<file path="config.mk">
export PLATFORM = ihp-sg13g2
export DESIGN_NAME = mul_div_unit
export DESIGN_NICKNAME = d
export VERILOG_FILES = /design/src/rtl/mips_muldiv_pkg.sv /design/src/rtl/muldiv_step.sv /design/src/rtl/mul_div_unit.sv
export SDC_FILE = /design/constraint.sdc
export NUM_CORES = 1
export LEC_CHECK = 0
export BUFFER_PORTS_ARGS = -buffer_cell sg13g2_buf_2
export CAP_MARGIN = 20
export CORE_UTILIZATION = 45
export CTS_CLUSTER_DIAMETER = 30
export DETAILED_ROUTE_END_ITERATION = 8
export GPL_ROUTABILITY_DRIVEN = 0
export REMOVE_ABC_BUFFERS = 1
export SLEW_MARGIN = 0
export SYNTH_ARGS = -nofsm -noshare
export SYNTH_HDL_FRONTEND = slang
export SYNTH_SLANG_ARGS = --single-unit
</file>
<file path="constraint.sdc">
create_clock -name clk_i -period 7 [get_ports clk_i]
set_clock_uncertainty 0.1 [all_clocks]
set_input_delay 0.7 -clock clk_i [delete_from_list [all_inputs] [get_ports clk_i]]
set_output_delay 0.7 -clock clk_i [all_outputs]
set_load 0.02 [all_outputs]
</file>
<file path="src/rtl/mips_muldiv_pkg.sv">
// Shared definitions for the multi-cycle multiply/divide engine.
// Contents:
//   op_e      - operation encodings as presented on op_i
//   state_e   - engine FSM states
//   ITER      - number of iterations for a 32-bit operation
//   op_is_div / op_is_signed - operation class decode helpers
package mips_muldiv_pkg;

    typedef enum logic [1:0] {
        OP_MULT  = 2'b00,
        OP_MULTU = 2'b01,
        OP_DIV   = 2'b10,
        OP_DIVU  = 2'b11
    } op_e;

    typedef enum logic [1:0] {
        S_IDLE = 2'b00,
        S_CALC = 2'b01,
        S_SIGN = 2'b10,
        S_DONE = 2'b11
    } state_e;

    localparam int ITER = 32;

    function automatic logic op_is_div(input op_e op);
        return (op == OP_DIV) || (op == OP_DIVU);
    endfunction

    function automatic logic op_is_signed(input op_e op);
        return (op == OP_MULT) || (op == OP_DIV);
    endfunction

endpackage

</file>
<file path="src/rtl/muldiv_step.sv">
// One iteration of the unsigned multiply/divide core (purely combinational).
// Ports:
//   div_i  - 1: restoring-divide step, 0: shift-add multiply step
//   acc_i  - current accumulator {upper half, lower half}
//   opb_i  - multiplicand (multiply) or divisor (divide), unsigned magnitude
//   acc_o  - accumulator after this iteration
// Multiply: upper half is the partial product, lower half holds the
// not-yet-consumed multiplier bits. Divide: upper half is the partial
// remainder, lower half shifts dividend bits out and quotient bits in.
// The carry/borrow bit that makes the working width 2*size+1 lives only in
// the intermediate sum and remainder candidate; it is never needed between
// iterations because the stored remainder is always below the divisor and
// the shifted partial product always fits.
module muldiv_step
    import mips_muldiv_pkg::*;
#(
    parameter int size = 32
) (
    input  logic                div_i,
    input  logic [2*size-1:0]   acc_i,
    input  logic [size-1:0]     opb_i,
    output logic [2*size-1:0]   acc_o
);

    logic [size:0]   sum;
    logic [size:0]   rem_sh;
    logic [size-1:0] diff;

    always_comb begin
        sum    = {1'b0, acc_i[2*size-1:size]} + {1'b0, opb_i};
        // Partial remainder shifted left with the next dividend bit appended.
        rem_sh = acc_i[2*size-1:size-1];
        // The true difference is below the divisor whenever it is kept, so
        // modulo-2^size subtraction yields the exact new remainder.
        diff   = rem_sh[size-1:0] - opb_i;
        acc_o  = acc_i;
        if (div_i) begin
            if (rem_sh >= {1'b0, opb_i}) begin
                acc_o = {diff, acc_i[size-2:0], 1'b1};
            end else begin
                acc_o = {acc_i[2*size-2:0], 1'b0};
            end
        end else begin
            if (acc_i[0]) begin
                acc_o = {sum, acc_i[size-1:1]};
            end else begin
                acc_o = {1'b0, acc_i[2*size-1:1]};
            end
        end
    end

endmodule

</file>
<file path="src/rtl/mul_div_unit.sv">
// MULT/MULTU/DIV/DIVU engine with the architectural HI/LO register pair.
// Operands are reduced to magnitudes at launch, iterated unsigned for `iter`
// cycles, then sign-corrected in a single SIGN cycle before HI/LO update.
// Ports:
//   clk_i, rst_i          - clock, synchronous active-high reset
//   start_i, op_i         - launch request and operation (accepted in IDLE/DONE)
//   rs_data_i, rt_data_i  - multiplicand/dividend, multiplier/divisor
//   abort_i               - kill the in-flight operation (CALC/SIGN only)
//   hi_we_i, lo_we_i, wdata_i - MTHI/MTLO writes, honoured while not busy
//   busy_o                - operation in progress (CALC, SIGN)
//   done_o                - one-cycle pulse after HI/LO take a result
//   hi_o, lo_o            - HI and LO registers
module mul_div_unit
    import mips_muldiv_pkg::*;
#(
    parameter int size = 32,
    parameter int iter = ITER
) (
    input  logic            clk_i,
    input  logic            rst_i,
    input  logic            start_i,
    input  logic [1:0]      op_i,
    input  logic [size-1:0] rs_data_i,
    input  logic [size-1:0] rt_data_i,
    input  logic            abort_i,
    input  logic            hi_we_i,
    input  logic            lo_we_i,
    input  logic [size-1:0] wdata_i,
    output logic            busy_o,
    output logic            done_o,
    output logic [size-1:0] hi_o,
    output logic [size-1:0] lo_o
);

    localparam int CNT_W = $clog2(iter);

    function automatic logic [size-1:0] abs_val(input logic [size-1:0] v, input logic sgn);
        logic signed [size-1:0] sv;
        sv = v;
        if (sgn && (sv < 0)) begin
            return -sv;
        end
        return v;
    endfunction

    function automatic logic [size-1:0] cond_neg(input logic [size-1:0] v, input logic n);
        logic signed [size-1:0] sv;
        sv = v;
        return n ? -sv : sv;
    endfunction

    function automatic logic [2*size-1:0] cond_neg_wide(input logic [2*size-1:0] v, input logic n);
        logic signed [2*size-1:0] sv;
        sv = v;
        return n ? -sv : sv;
    endfunction

    state_e            state_q;
    logic [CNT_W-1:0]  cnt_q;
    logic [size-1:0]   hi_q;
    logic [size-1:0]   lo_q;

    logic [2*size-1:0] acc_q;
    logic [2*size-1:0] acc_d;
    logic [size-1:0]   opb_q;
    logic              div_q;
    logic              neg_lo_q;   // product sign (multiply) or quotient sign
    logic              neg_hi_q;   // remainder sign (divide only)

    logic [size-1:0]   hi_res_d;
    logic [size-1:0]   lo_res_d;

    op_e               op_in;
    logic              in_div;
    logic              in_sgn;
    logic              div_zero;
    logic              accept;

    assign op_in    = op_e'(op_i);
    assign in_div   = op_is_div(op_in);
    assign in_sgn   = op_is_signed(op_in);
    assign div_zero = in_div && (rt_data_i == '0);
    assign accept   = ((state_q == S_IDLE) || (state_q == S_DONE)) && start_i;

    muldiv_step #(.size(size)) u_step (
        .div_i (div_q),
        .acc_i (acc_q),
        .opb_i (opb_q),
        .acc_o (acc_d)
    );

    // Final sign correction applied in the SIGN cycle.
    always_comb begin
        hi_res_d = '0;
        lo_res_d = '0;
        if (div_q) begin
            hi_res_d = cond_neg(acc_q[2*size-1:size], neg_hi_q);
            lo_res_d = cond_neg(acc_q[size-1:0], neg_lo_q);
        end else begin
            {hi_res_d, lo_res_d} = cond_neg_wide(acc_q, neg_lo_q);
        end
    end

    // Control and architectural state.
    always_ff @(posedge clk_i) begin
        if (rst_i) begin
            state_q <= S_IDLE;
            cnt_q   <= '0;
            hi_q    <= '0;
            lo_q    <= '0;
        end else begin
            case (state_q)
                S_IDLE, S_DONE: begin
                    if (hi_we_i) hi_q <= wdata_i;
                    if (lo_we_i) lo_q <= wdata_i;
                    if (start_i) begin
                        state_q <= S_CALC;
                        cnt_q   <= CNT_W'(iter - 1);
                    end else begin
                        state_q <= S_IDLE;
                    end
                end
                S_CALC: begin
                    if (abort_i) begin
                        state_q <= S_IDLE;
                    end else if (cnt_q == '0) begin
                        state_q <= S_SIGN;
                    end else begin
                        cnt_q <= cnt_q - 1'b1;
                    end
                end
                S_SIGN: begin
                    if (abort_i) begin
                        state_q <= S_IDLE;
                    end else begin
                        hi_q    <= hi_res_d;
                        lo_q    <= lo_res_d;
                        state_q <= S_DONE;
                    end
                end
                default: state_q <= S_IDLE;
            endcase
        end
    end

    // Datapath: magnitudes and sign flags at launch, one step per CALC cycle.
    // Divide by zero keeps the raw dividend and suppresses sign correction so
    // the iteration naturally yields HI=rs, LO=all ones.
    always_ff @(posedge clk_i) begin
        if (accept) begin
            acc_q    <= {{size{1'b0}}, div_zero ? rs_data_i : abs_val(rs_data_i, in_sgn)};
            opb_q    <= abs_val(rt_data_i, in_sgn);
            div_q    <= in_div;
            neg_lo_q <= in_sgn && !div_zero && (rs_data_i[size-1] ^ rt_data_i[size-1]);
            neg_hi_q <= in_sgn && !div_zero && rs_data_i[size-1];
        end else if (state_q == S_CALC) begin
            acc_q <= acc_d;
        end
    end

    assign busy_o = (state_q == S_CALC) || (state_q == S_SIGN);
    assign done_o = (state_q == S_DONE);
    assign hi_o   = hi_q;
    assign lo_o   = lo_q;

endmodule

</file>
==> reports/qor.txt, run 1 <==
Status - finished, violations left
Failing checks - fanout limit
Routed WL - 70.0 mm
Relative slew slack - 79.6%
Clock latency on the worst-skew pair - 0.39 ns
Post-CTS Setup Bufs - 0
I/O pin total - 170
Final Cycle Share - 50.9%
Number of global-route vias before repair - 15700
Post-route minimum period - 3.56 ns
Synthesized instance count - 2220
Syn. warnings - 1
Pre-Repair DR Iteration Count - 5
FF-to-FF path depth - 15
Routed wire per std cell - 27.7 um
Post-route DRC - 0
First-pass GRT wire length - 106 mm
Worst path slowest cell - nand4_1
Net switching power - 1.35 mW
Largest net degree at the start of global routing - 17
Remaining Overflow, GRT - 0
Final hold vios - 0
Flops & latches, synth - 170
TritonCTS Buffers - 49
Row count - 65
Setup TNS - 0 ns
Clk pwr share - 25.3%
Setup CP Type - input pin to register
LEAKAGE - 1990 nW
Port Buffers - 169
FILL cells - 3719
N_diodes - 0
Placed Instances - 2467
Least-Margin Pin Slew - 0.512 ns
Hold path depth - 2
Synth Cell Area - 27900 um^2
Top_reg_cell synth - dfrbpq_1
Crit path max fanout - 7
Switching share of power - 33.0%
Comb power frac - 34.1%
Dpl cell area - 29600 um^2
CORE AREA - 61100 um^2
Fin area - 31200 um^2
CTS Root Cell - buf_8
Multi-input logic area - 16800 um^2
Via Count - 15700
Finish-stage setup viols - 0
Pwr Density - 131 nW/um^2
Number of clock sinks - 170
Area growth from synthesis to final layout - 11.8%
VDD IR max - 1.97 mV
Initial Utilization - 45.7%
Post-CTS resize count - 0
Slew Viols, Final - 0
Sequential cell area - 8330 um^2
Critical path's largest stage delay - 0.28 ns
CTS clk-pin slew, worst paths - 0.03 ns
CTS Hold Bufs - 0
Netlist cell types - 36
Non-Filler Instances - 2526
R2R setup slack - 3.60 ns
Total track usage - 11.2%
H-tree lvl count - 5
F_max - 0.281 GHz
Seq pwr share - 40.6%
Register area share after synthesis - 29.8%
Critical Path RT - 7.14 ns
Die Y - 284 um
Synthesized area per cell - 12.6 um^2
Die ar. - 80700 um^2
TAP cells - 0
CP Capture Type - register
Internal power - 2.74 mW
Pins over their fanout limit - 1
DIE WIDTH - 284 um
HPWL after DPL - 56.7 mm
1st-iter DRT viols - 851
Critical path launch point type - input pin
Hold WC Path Type - register to register
Critical Path AT - 3.70 ns
Share of cells above drive strength 1 - 9.03%
CTS tree - built
Max-cap violation count - 0
DR vias/cell - 6.22
Clk buf depth - 3
# nets final - 2622
Initial antenna violation count - 0
Antenna viol nets, final - 0
RSZ-0062 raised after global routing - no
Crit-path cells - buf_2, or4_1, nor4_2, nand4_1, nor4_2, nand4_1, or4_1, or3_1, nor3_2, and4_1, nand2b_2, buf_1, buf_1, nor2_1, xnor2_1, a221oi_1
-- power by group through the flow --
stage               logic [mW]  clock network, mW  registers, mW
floorplan                0.883                  0           1.70
global placement          1.34                  0           1.67
detailed placement        1.37                  0           1.67
CTS                       1.37               1.05           1.66
global route              1.54               1.10           1.68
finish                    1.39               1.03           1.66
-- synthesized netlist by cell type (5+ instances only) --
library cell	count	area share [%]
a21o_1	29	1.3
a21oi_1	208	6.8
a221oi_1	49	2.5
a22oi_1	27	1.0
and2_1	49	1.6
and3_1	14	0.64
and4_1	6	0.31
buf_1	228	5.9
buf_2	16	0.52
buf_4	24	1.2
buf_8	7	0.59
dfrbpq_1	170	30
dlygate4sd2_1	6	0.31
inv_1	68	1.3
mux2_1	14	0.91
nand2_1	255	6.6
nand2b_1	55	1.8
nand3_1	48	1.6
nand3b_1	11	0.50
nand4_1	30	1.2
nor2_1	230	6.0
nor2b_1	33	1.1
nor3_1	113	3.7
nor4_1	35	1.4
nor4_2	5	0.39
o21ai_1	200	6.5
or2_1	25	0.81
or3_1	20	0.91
or4_1	19	0.99
xnor2_1	159	8.3
xor2_1	60	3.1
-- cells by family (layout without fill, tap and decap cells) --
family | after synthesis | count (layout) | synth area share [%]
mux | 14 | 14 | 0.910
xor+xnor | 219 | 219 | 11.4
other cells | 1 | 170 | 0.0260
simple gates | 953 | 953 | 29.7
buf+inv | 350 | 487 | 9.98
compound gates | 513 | 513 | 18.2
flops | 170 | 170 | 29.8
-- critical path: cells and delay by family --
kind            cells  cell delay [ns]
buf+inv             3             0.41
xor+xnor            1             0.10
simple gates       11             2.32
compound gates      1             0.16
-- sequential cells by signal, summed over array words and instances (netlist names) --
register / flops
opb_q: 32
hi_o: 32
neg_lo_q: 1
cnt_q: 5
acc_q: 64
state_q: 2
neg_hi_q: 1
div_q: 1
lo_o: 32
-- cell type report --
class	instances	share of cell area, %
multi-input combinational	1699	53.8
sequential	170	26.7
timing repair buffer	360	9.36
clock buffer	49	4.82
tie	170	3.96
inverter	68	1.19
clock inverter	10	0.175
-- final timing paths --
check | startpoint | endpoint
hold / removal | lo_o[17] | lo_o[17]
setup / recovery | rt_data_i[1] | acc_q[20]
hold reg to reg | lo_o[17] | lo_o[17]
setup reg to reg | acc_q[33] | acc_q[49]
-- layout by cell type, fill, tap and decap left out --
| cell type | count |
|---|---|
| a21oi_1 | 208 |
| nand3b_1 | 11 |
| tiehi | 170 |
| nor3_2 | 2 |
| nor2b_1 | 33 |
| buf_1 | 191 |
| o21ai_1 | 200 |
| mux2_1 | 14 |
| or2_1 | 25 |
| or3_1 | 20 |
| a221oi_1 | 49 |
| xnor2_1 | 159 |
| and2_1 | 49 |
| nor4_1 | 35 |
| buf_16 | 16 |
| nand4_1 | 30 |
| nand2b_1 | 55 |
| and4_1 | 6 |
| and3_1 | 14 |
| buf_8 | 33 |
| nor2_1 | 230 |
| or4_1 | 19 |
| xor2_1 | 60 |
| nor4_2 | 5 |
| inv_1 | 78 |
| nor3_1 | 113 |
| buf_2 | 169 |
| nand2b_2 | 2 |
| nand2_1 | 255 |
| nor2_2 | 1 |
| a21o_1 | 29 |
| dfrbpq_1 | 170 |
| nand3_1 | 48 |
| a22oi_1 | 27 |
-- metrics by stage --
step	worst slack (ns)	power [mW]	util (%)	hold WS (ns)
final	3.44	4.09	51.1	0.195
after global routing	3.16	4.31	51.1	0.220
after floorplan	3.19	2.58	-	0.173
after detailed placement	3.00	3.04	48.5	0.189
after CTS	3.41	4.08	51.1	0.197
after global placement	3.09	3.01	48.5	0.180
-- metal layers --
| metal | up-vias | GRT usage (%) | wire (um) |
|---|---|---|---|
| Metal1 | 8024 | - | - |
| Metal2 | 7253 | 26.9 | 35100 |
| Metal3 | 425 | 18.6 | 32000 |
| Metal4 | 11 | 0.266 | 2910 |
| Metal5 | - | 0 | 41 |
Power figures use the tool's default switching activity.
==> run 2: changes to the inputs <==
==> constraint.sdc (replaced) <==
create_clock -name clk_i -period 3.6 [get_ports clk_i]
set_clock_uncertainty 0.1 [all_clocks]
set_input_delay 0.36 -clock clk_i [delete_from_list [all_inputs] [get_ports clk_i]]
set_output_delay 0.36 -clock clk_i [all_outputs]
set_load 0.02 [all_outputs]
==> run 2 against run 1 <==
Net effect: the run still ends with fanout limit unresolved; worst hold slack worse by 0.13 ns; clock-buffer cell count unchanged; register-to-register slack worse by 3.1 ns; sequential power up 95%; critical endpoint is now acc_q[62]; largest power group unchanged.
==> reports/qor.txt, run 2 (synthesized netlist as in run 1, its figures left out) <==
Status - finished, violations left
Failing checks - fanout limit
Non-Filler Instances - 2540
# nets final - 2636
Max-cap violation count - 0
Critical path launch point type - register
Biggest register - acc_q
Metal4 routed WL - 3.11 mm
Clock latency on the worst-skew pair - 0.40 ns
Pre-Repair DR Iteration Count - 5
1st-iter DRT viols - 986
Routed wire per std cell - 27.7 um
Remaining Overflow, GRT - 0
Metal3 WL post-DR - 32.1 mm
Via Count - 15800
CTS Root Cell - buf_8
Antenna viol nets, final - 0
Relative slew slack - 78.7%
FF-to-FF path depth - 14
H-tree lvl count - 5
Slew Viols, Final - 0
CTS tree - built
I/O pin total - 170
R2R setup slack - 0.50 ns
Post-CTS Setup Bufs - 0
Share of cells above drive strength 1 - 9.06%
Final Cycle Share - 86.1%
Hold Worst Slack - 0.0665 ns
Placed Instances - 2479
Setup CP Type - register to register
Routed WL - 70.5 mm
Hold_sp - op_i[1]
Setup TNS - 0 ns
Final hold vios - 0
Post-CTS resize count - 0
Hold endpoint - div_q
RR Endpoint - acc_q[62]
Number of global-route vias before repair - 15700
Fin area - 31300 um^2
Clk buf depth - 3
Crit path max fanout - 8
DIE WIDTH - 284 um
Port Buffers - 169
Critical Path AT - 3.23 ns
Least-Margin Pin Slew - 0.535 ns
Pwr Density - 255 nW/um^2
Post-route Metal2 wirelength - 35.3 mm
CORE AREA - 61100 um^2
Commonest non-fill, non-tap cell in the layout - nand2_1
Initial Utilization - 45.7%
CTS clk-pin slew, worst paths - 0.03 ns
TritonCTS Buffers - 49
RSZ-0062 raised after global routing - no
Finish-stage setup viols - 0
Hold path depth - 3
Largest register FFs - 64
CP Capture Type - register
F_max - 0.323 GHz
LEAKAGE - 1990 nW
Total track usage - 11.3%
Dpl cell area - 29700 um^2
Initial antenna violation count - 0
VDD IR max - 6.03 mV
Hold WC Path Type - input pin to register
Final core occ - 51.3%
Die Y - 284 um
Post-route DRC - 0
Number of clock sinks - 170
FILL cells - 3713
Most frequent cells in the layout - nand2_1 (255), nor2_1 (230), a21oi_1 (208), buf_1 (201), o21ai_1 (200)
CP startpoint - acc_q[33]
Pins over their fanout limit - 1
First-pass GRT wire length - 107 mm
DR vias/cell - 6.23
Die ar. - 80700 um^2
TAP cells - 0
CTS Hold Bufs - 2
HPWL after DPL - 57.2 mm
Area growth from synthesis to final layout - 12.3%
Critical Path RT - 3.73 ns
Row count - 65
Largest net degree at the start of global routing - 17
Post-route minimum period - 3.10 ns
N_diodes - 0
Reg2reg start - acc_q[33]
[run 2: changes by cell type in the layout (fill, tap and decap cells not counted), sizes merged]
cell / change
dlygate4sd3: +2
buf: +12
[run 2: how the worst max path moves through the flow]
stage,to,slack (ns),depth (start not counted)
after detailed placement,acc_q[20],0.09,15
after global placement,acc_q[14],0.20,15
after global routing,acc_q[49],0.26,15
after floorplan,acc_q[56],-0.21,9
after CTS,acc_q[20],0.52,15
final,acc_q[62],0.50,14
[run 2: power by group]
group	switching, mW	internal, mW
registers	0.275	2.95
logic	1.69	1.05
clock network	0.693	1.33
total	2.66	5.33
[run 2: metrics by stage]
stage               power, mW  setup WS, ns
floorplan                5.02        -0.205
global placement         5.86         0.200
detailed placement       5.92        0.0925
CTS                      7.97         0.524
global route             8.41         0.258
finish                   7.99         0.500
[run 2: routing by layer]
layer | vias up | global-route usage, % | share of wire [%]
Metal3 | 484 | 18.5 | 46
Metal1 | 8049 | - | -
Metal2 | 7287 | 27.3 | 50
Metal4 | 4 | 0.181 | 4.4
Metal5 | - | 0 | 0.026
[run 2: cell type report]
type / count / area [um^2] / share of cell area [%]
sequential: 170 / 8330 / 26.6
clock buffer: 49 / 1500 / 4.80
clock inverter: 10 / 54.4 / 0.174
multi-input combinational: 1699 / 16800 / 53.6
tie: 170 / 1230 / 3.94
inverter: 68 / 370 / 1.18
timing repair buffer: 374 / 3050 / 9.73
[run 2: critical path, cell delays in order (launching register included)]
cell and delay, ns:
dfrbpq_1 0.27, inv_1 0.16, a221oi_1 0.17, a221oi_1 0.15
buf_1 0.17, nor2_1 0.13, o21ai_1 0.12, and3_1 0.15
nor4_1 0.27, or4_1 0.22, nand3_1 0.31, buf_1 0.26
nor3_1 0.18, mux2_1 0.16, nand4_1 0.13
==> run 3: changes to the inputs <==
--- a/config.mk
+++ b/config.mk
@@ -15,4 +15,5 @@
 export SLEW_MARGIN = 0
 export SYNTH_ARGS = -nofsm -noshare
 export SYNTH_HDL_FRONTEND = slang
+export SYNTH_HIERARCHICAL = 1
 export SYNTH_SLANG_ARGS = --single-unit
==> run 3 against run 2 <==
Net effect: total power down 7.0%; critical path type unchanged; first-iteration DRC count increased by 2.1%; core utilization grew 0.11 points; design area is 2.5% higher; area after synthesis rose by 1.6%; cell count is 0.75% higher; sequential cell count stayed put; critical endpoint is now acc_q[60]; worst hold slack gained 0.0037 ns; register-to-register slack lost 0.09 ns; the run still ends with fanout limit unresolved; clock-buffer cell count stayed put; clock power hardly changed.
==> reports/qor.txt, run 3 <==
Largest net degree at the start of global routing - 17
H-tree lvl count - 5
Clk buf depth - 3
Switching share of power - 30.5%
CTS Root Cell - buf_8
F_max - 0.314 GHz
Antenna viol nets, final - 0
CP Capture Type - register
Most common library cells after synthesis - nand2_1 (273), o21ai_1 (225), dfrbpq_1 (170)
Multi-input logic area - 17500 um^2
Final Cycle Share - 88.5%
Netlist cell types - 41
Seq pwr share - 42.2%
Status - finished, violations left
CTS Hold Bufs - 0
Critical path's largest stage delay - 0.24 ns
Area contributors post-synth - dfrbpq_1 (29%), xnor2_1 (8.0%), o21ai_1 (7.2%)
Final core occ - 51.4%
TritonCTS Buffers - 49
Hold path depth - 2
Initial antenna violation count - 0
Post-CTS resize count - 0
Top-area cell type share of the netlist area - 29.4%
N_diodes - 0
Largest register FFs - 64
Critical Path AT - 3.34 ns
Metal4 routed WL - 3.68 mm
Register area share after synthesis - 29.4%
LEAKAGE - 2030 nW
RSZ-0062 raised after global routing - no
Number of global-route vias before repair - 15700
Critical path launch point type - register
Post-CTS Setup Bufs - 0
Remaining Overflow, GRT - 0
Post-route DRC - 0
Clk pwr share - 27.2%
Pins over their fanout limit - 1
Relative slew slack - 70.6%
Synth Cell Area - 28300 um^2
Synthesized area per cell - 13.1 um^2
Area growth from synthesis to final layout - 13.3%
HPWL after DPL - 57.7 mm
Die ar. - 81800 um^2
Net switching power - 2.27 mW
CTS clk-pin slew, worst paths - 0.03 ns
Number of clock sinks - 170
Slew Viols, Final - 0
Finish-stage setup viols - 0
Metal3 WL post-DR - 31.9 mm
Clock latency on the worst-skew pair - 0.39 ns
Largest family of logic cells by synthesized area - simple AND/OR/NAND/NOR gates
Biggest register - acc_q
Setup CP Type - register to register
I/O pin total - 170
Mux share of post-synthesis cell area - 3.46%
Max-cap violation count - 0
Placed Instances - 2500
Worst path slowest cell - a221oi_1
Row count - 66
Pre-Repair DR Iteration Count - 5
DR vias/cell - 6.33
Share of cells above drive strength 1 - 9.69%
Initial Utilization - 45.3%
Routed WL - 70.5 mm
Flops & latches, synth - 170
Routed wire per std cell - 27.6 um
XOR/XNOR share of the synthesized area - 11.5%
Cell taking the most area after synthesis - dfrbpq_1
Count leader, synth - nand2_1
Least-Margin Pin Slew - 0.737 ns
Post-route Metal2 wirelength - 34.8 mm
Pwr Density - 231 nW/um^2
VDD IR max - 7.38 mV
CORE AREA - 62500 um^2
Final hold vios - 0
Tot Pwr - 7.43 mW
Most frequent cells in the layout - nand2_1 (273), o21ai_1 (225), buf_1 (221)
Commonest non-fill, non-tap cell in the layout - nand2_1
Total track usage - 11.1%
CTS tree - built
Compound-Gate Fraction of Synth Area - 18.8%
Comb power frac - 30.7%
Crit path top cell by count - a221oi_1
Hold WC Path Type - input pin to register
Simple-gate share of the synthesized area - 27.9%
TAP cells - 0
Post-route minimum period - 3.19 ns
Non-Filler Instances - 2559
Synthesized instance count - 2164
Syn. warnings - 4
# nets final - 2655
Crit path max fanout - 8
Die Y - 286 um
Via Count - 16200
First-pass GRT wire length - 107 mm
Failing checks - fanout limit
FILL cells - 3781
Critical Path RT - 3.75 ns
Crit-path cells - buf_1, or2_1, a221oi_1, a221oi_1, or4_1, and3_2, o21ai_1, nor4_1, nor4_2, o21ai_1, nand2_2, a21o_2, buf_1, and2_1, nand2_1, a221oi_1, nand2_1, a21oi_1
Top_reg_cell synth - dfrbpq_1
Port Buffers - 169
DIE WIDTH - 286 um
Internal power - 5.16 mW
1st-iter DRT viols - 1007
Sequential cell area - 8330 um^2
FF-to-FF path depth - 18
run 3: cell types whose count changed after synthesis, moves of 27 or more:
cell     previous run  this run
a21oi_1           208       168
buf_1             228       160
mux2_1             14        54
nor2_1            230       168
nor3_1            113        86
run 3: logic make-up after synthesis:
family	Yosys count
DFF	170
muxes	54
other	1
buffers and inverters	287
AOI/OAI and AO/OA	530
and+or+nand+nor	897
xor gates and xnor gates	225
run 3: critical path: cells and delay by family, from the launching register on:
kind / cells / cell delay, ns
compound gates: 7 / 1.21
buf+inv: 2 / 0.31
flops: 1 / 0.19
simple gates: 9 / 1.22
run 3: area by class of cell:
class                      count  share of cell area (%)
multi-input combinational   1706                    54.5
sequential                   170                    25.9
timing repair buffer         392                    9.84
clock buffer                  49                    4.68
tie                          170                    3.84
inverter                      62                    1.08
clock inverter                10                   0.169
run 3: metal layers:
metal | track usage [%] | up-vias | share of wire, %
Metal3 | 18.0 | 541 | 45
Metal5 | 0.0849 | - | 0.26
Metal2 | 26.8 | 7449 | 49
Metal4 | 0.215 | 15 | 5.2
Metal1 | - | 8183 | -
run 3: through the flow:
step / setup TNS [ns] / setup WS [ns] / area, um^2 / hold slack [ns]
3_3_place_gp: 0 / 0.547 / 30600 / 0.171
2_1_floorplan: -33.93 / -0.583 / 27400 / 0.162
5_1_grt: 0 / 0.126 / 32100 / 0.0349
6_report: 0 / 0.415 / 32100 / 0.0702
4_1_cts: 0 / 0.424 / 32100 / 0.0382
3_5_place_dp: 0 / 0.443 / 30600 / 0.176
run 3: path summary, 6_finish.rpt:
| kind | start | endpoint | slack [ns] |
|---|---|---|---|
| min | abort_i | state_q[1] | 0.07 |
| min reg2reg | opb_q[2] | opb_q[2] | 0.18 |
| max reg2reg | opb_q[6] | acc_q[60] | 0.41 |
| max | opb_q[6] | acc_q[60] | 0.41 |
run 3: power groups by stage:
stage,combinational [mW],clock [mW],sequential (mW)
finish,2.28,2.02,3.14
global route,2.51,2.12,3.17
CTS,2.25,2.02,3.13
detailed placement,2.24,0,3.15
global placement,2.20,0,3.14
floorplan,1.48,0,3.21
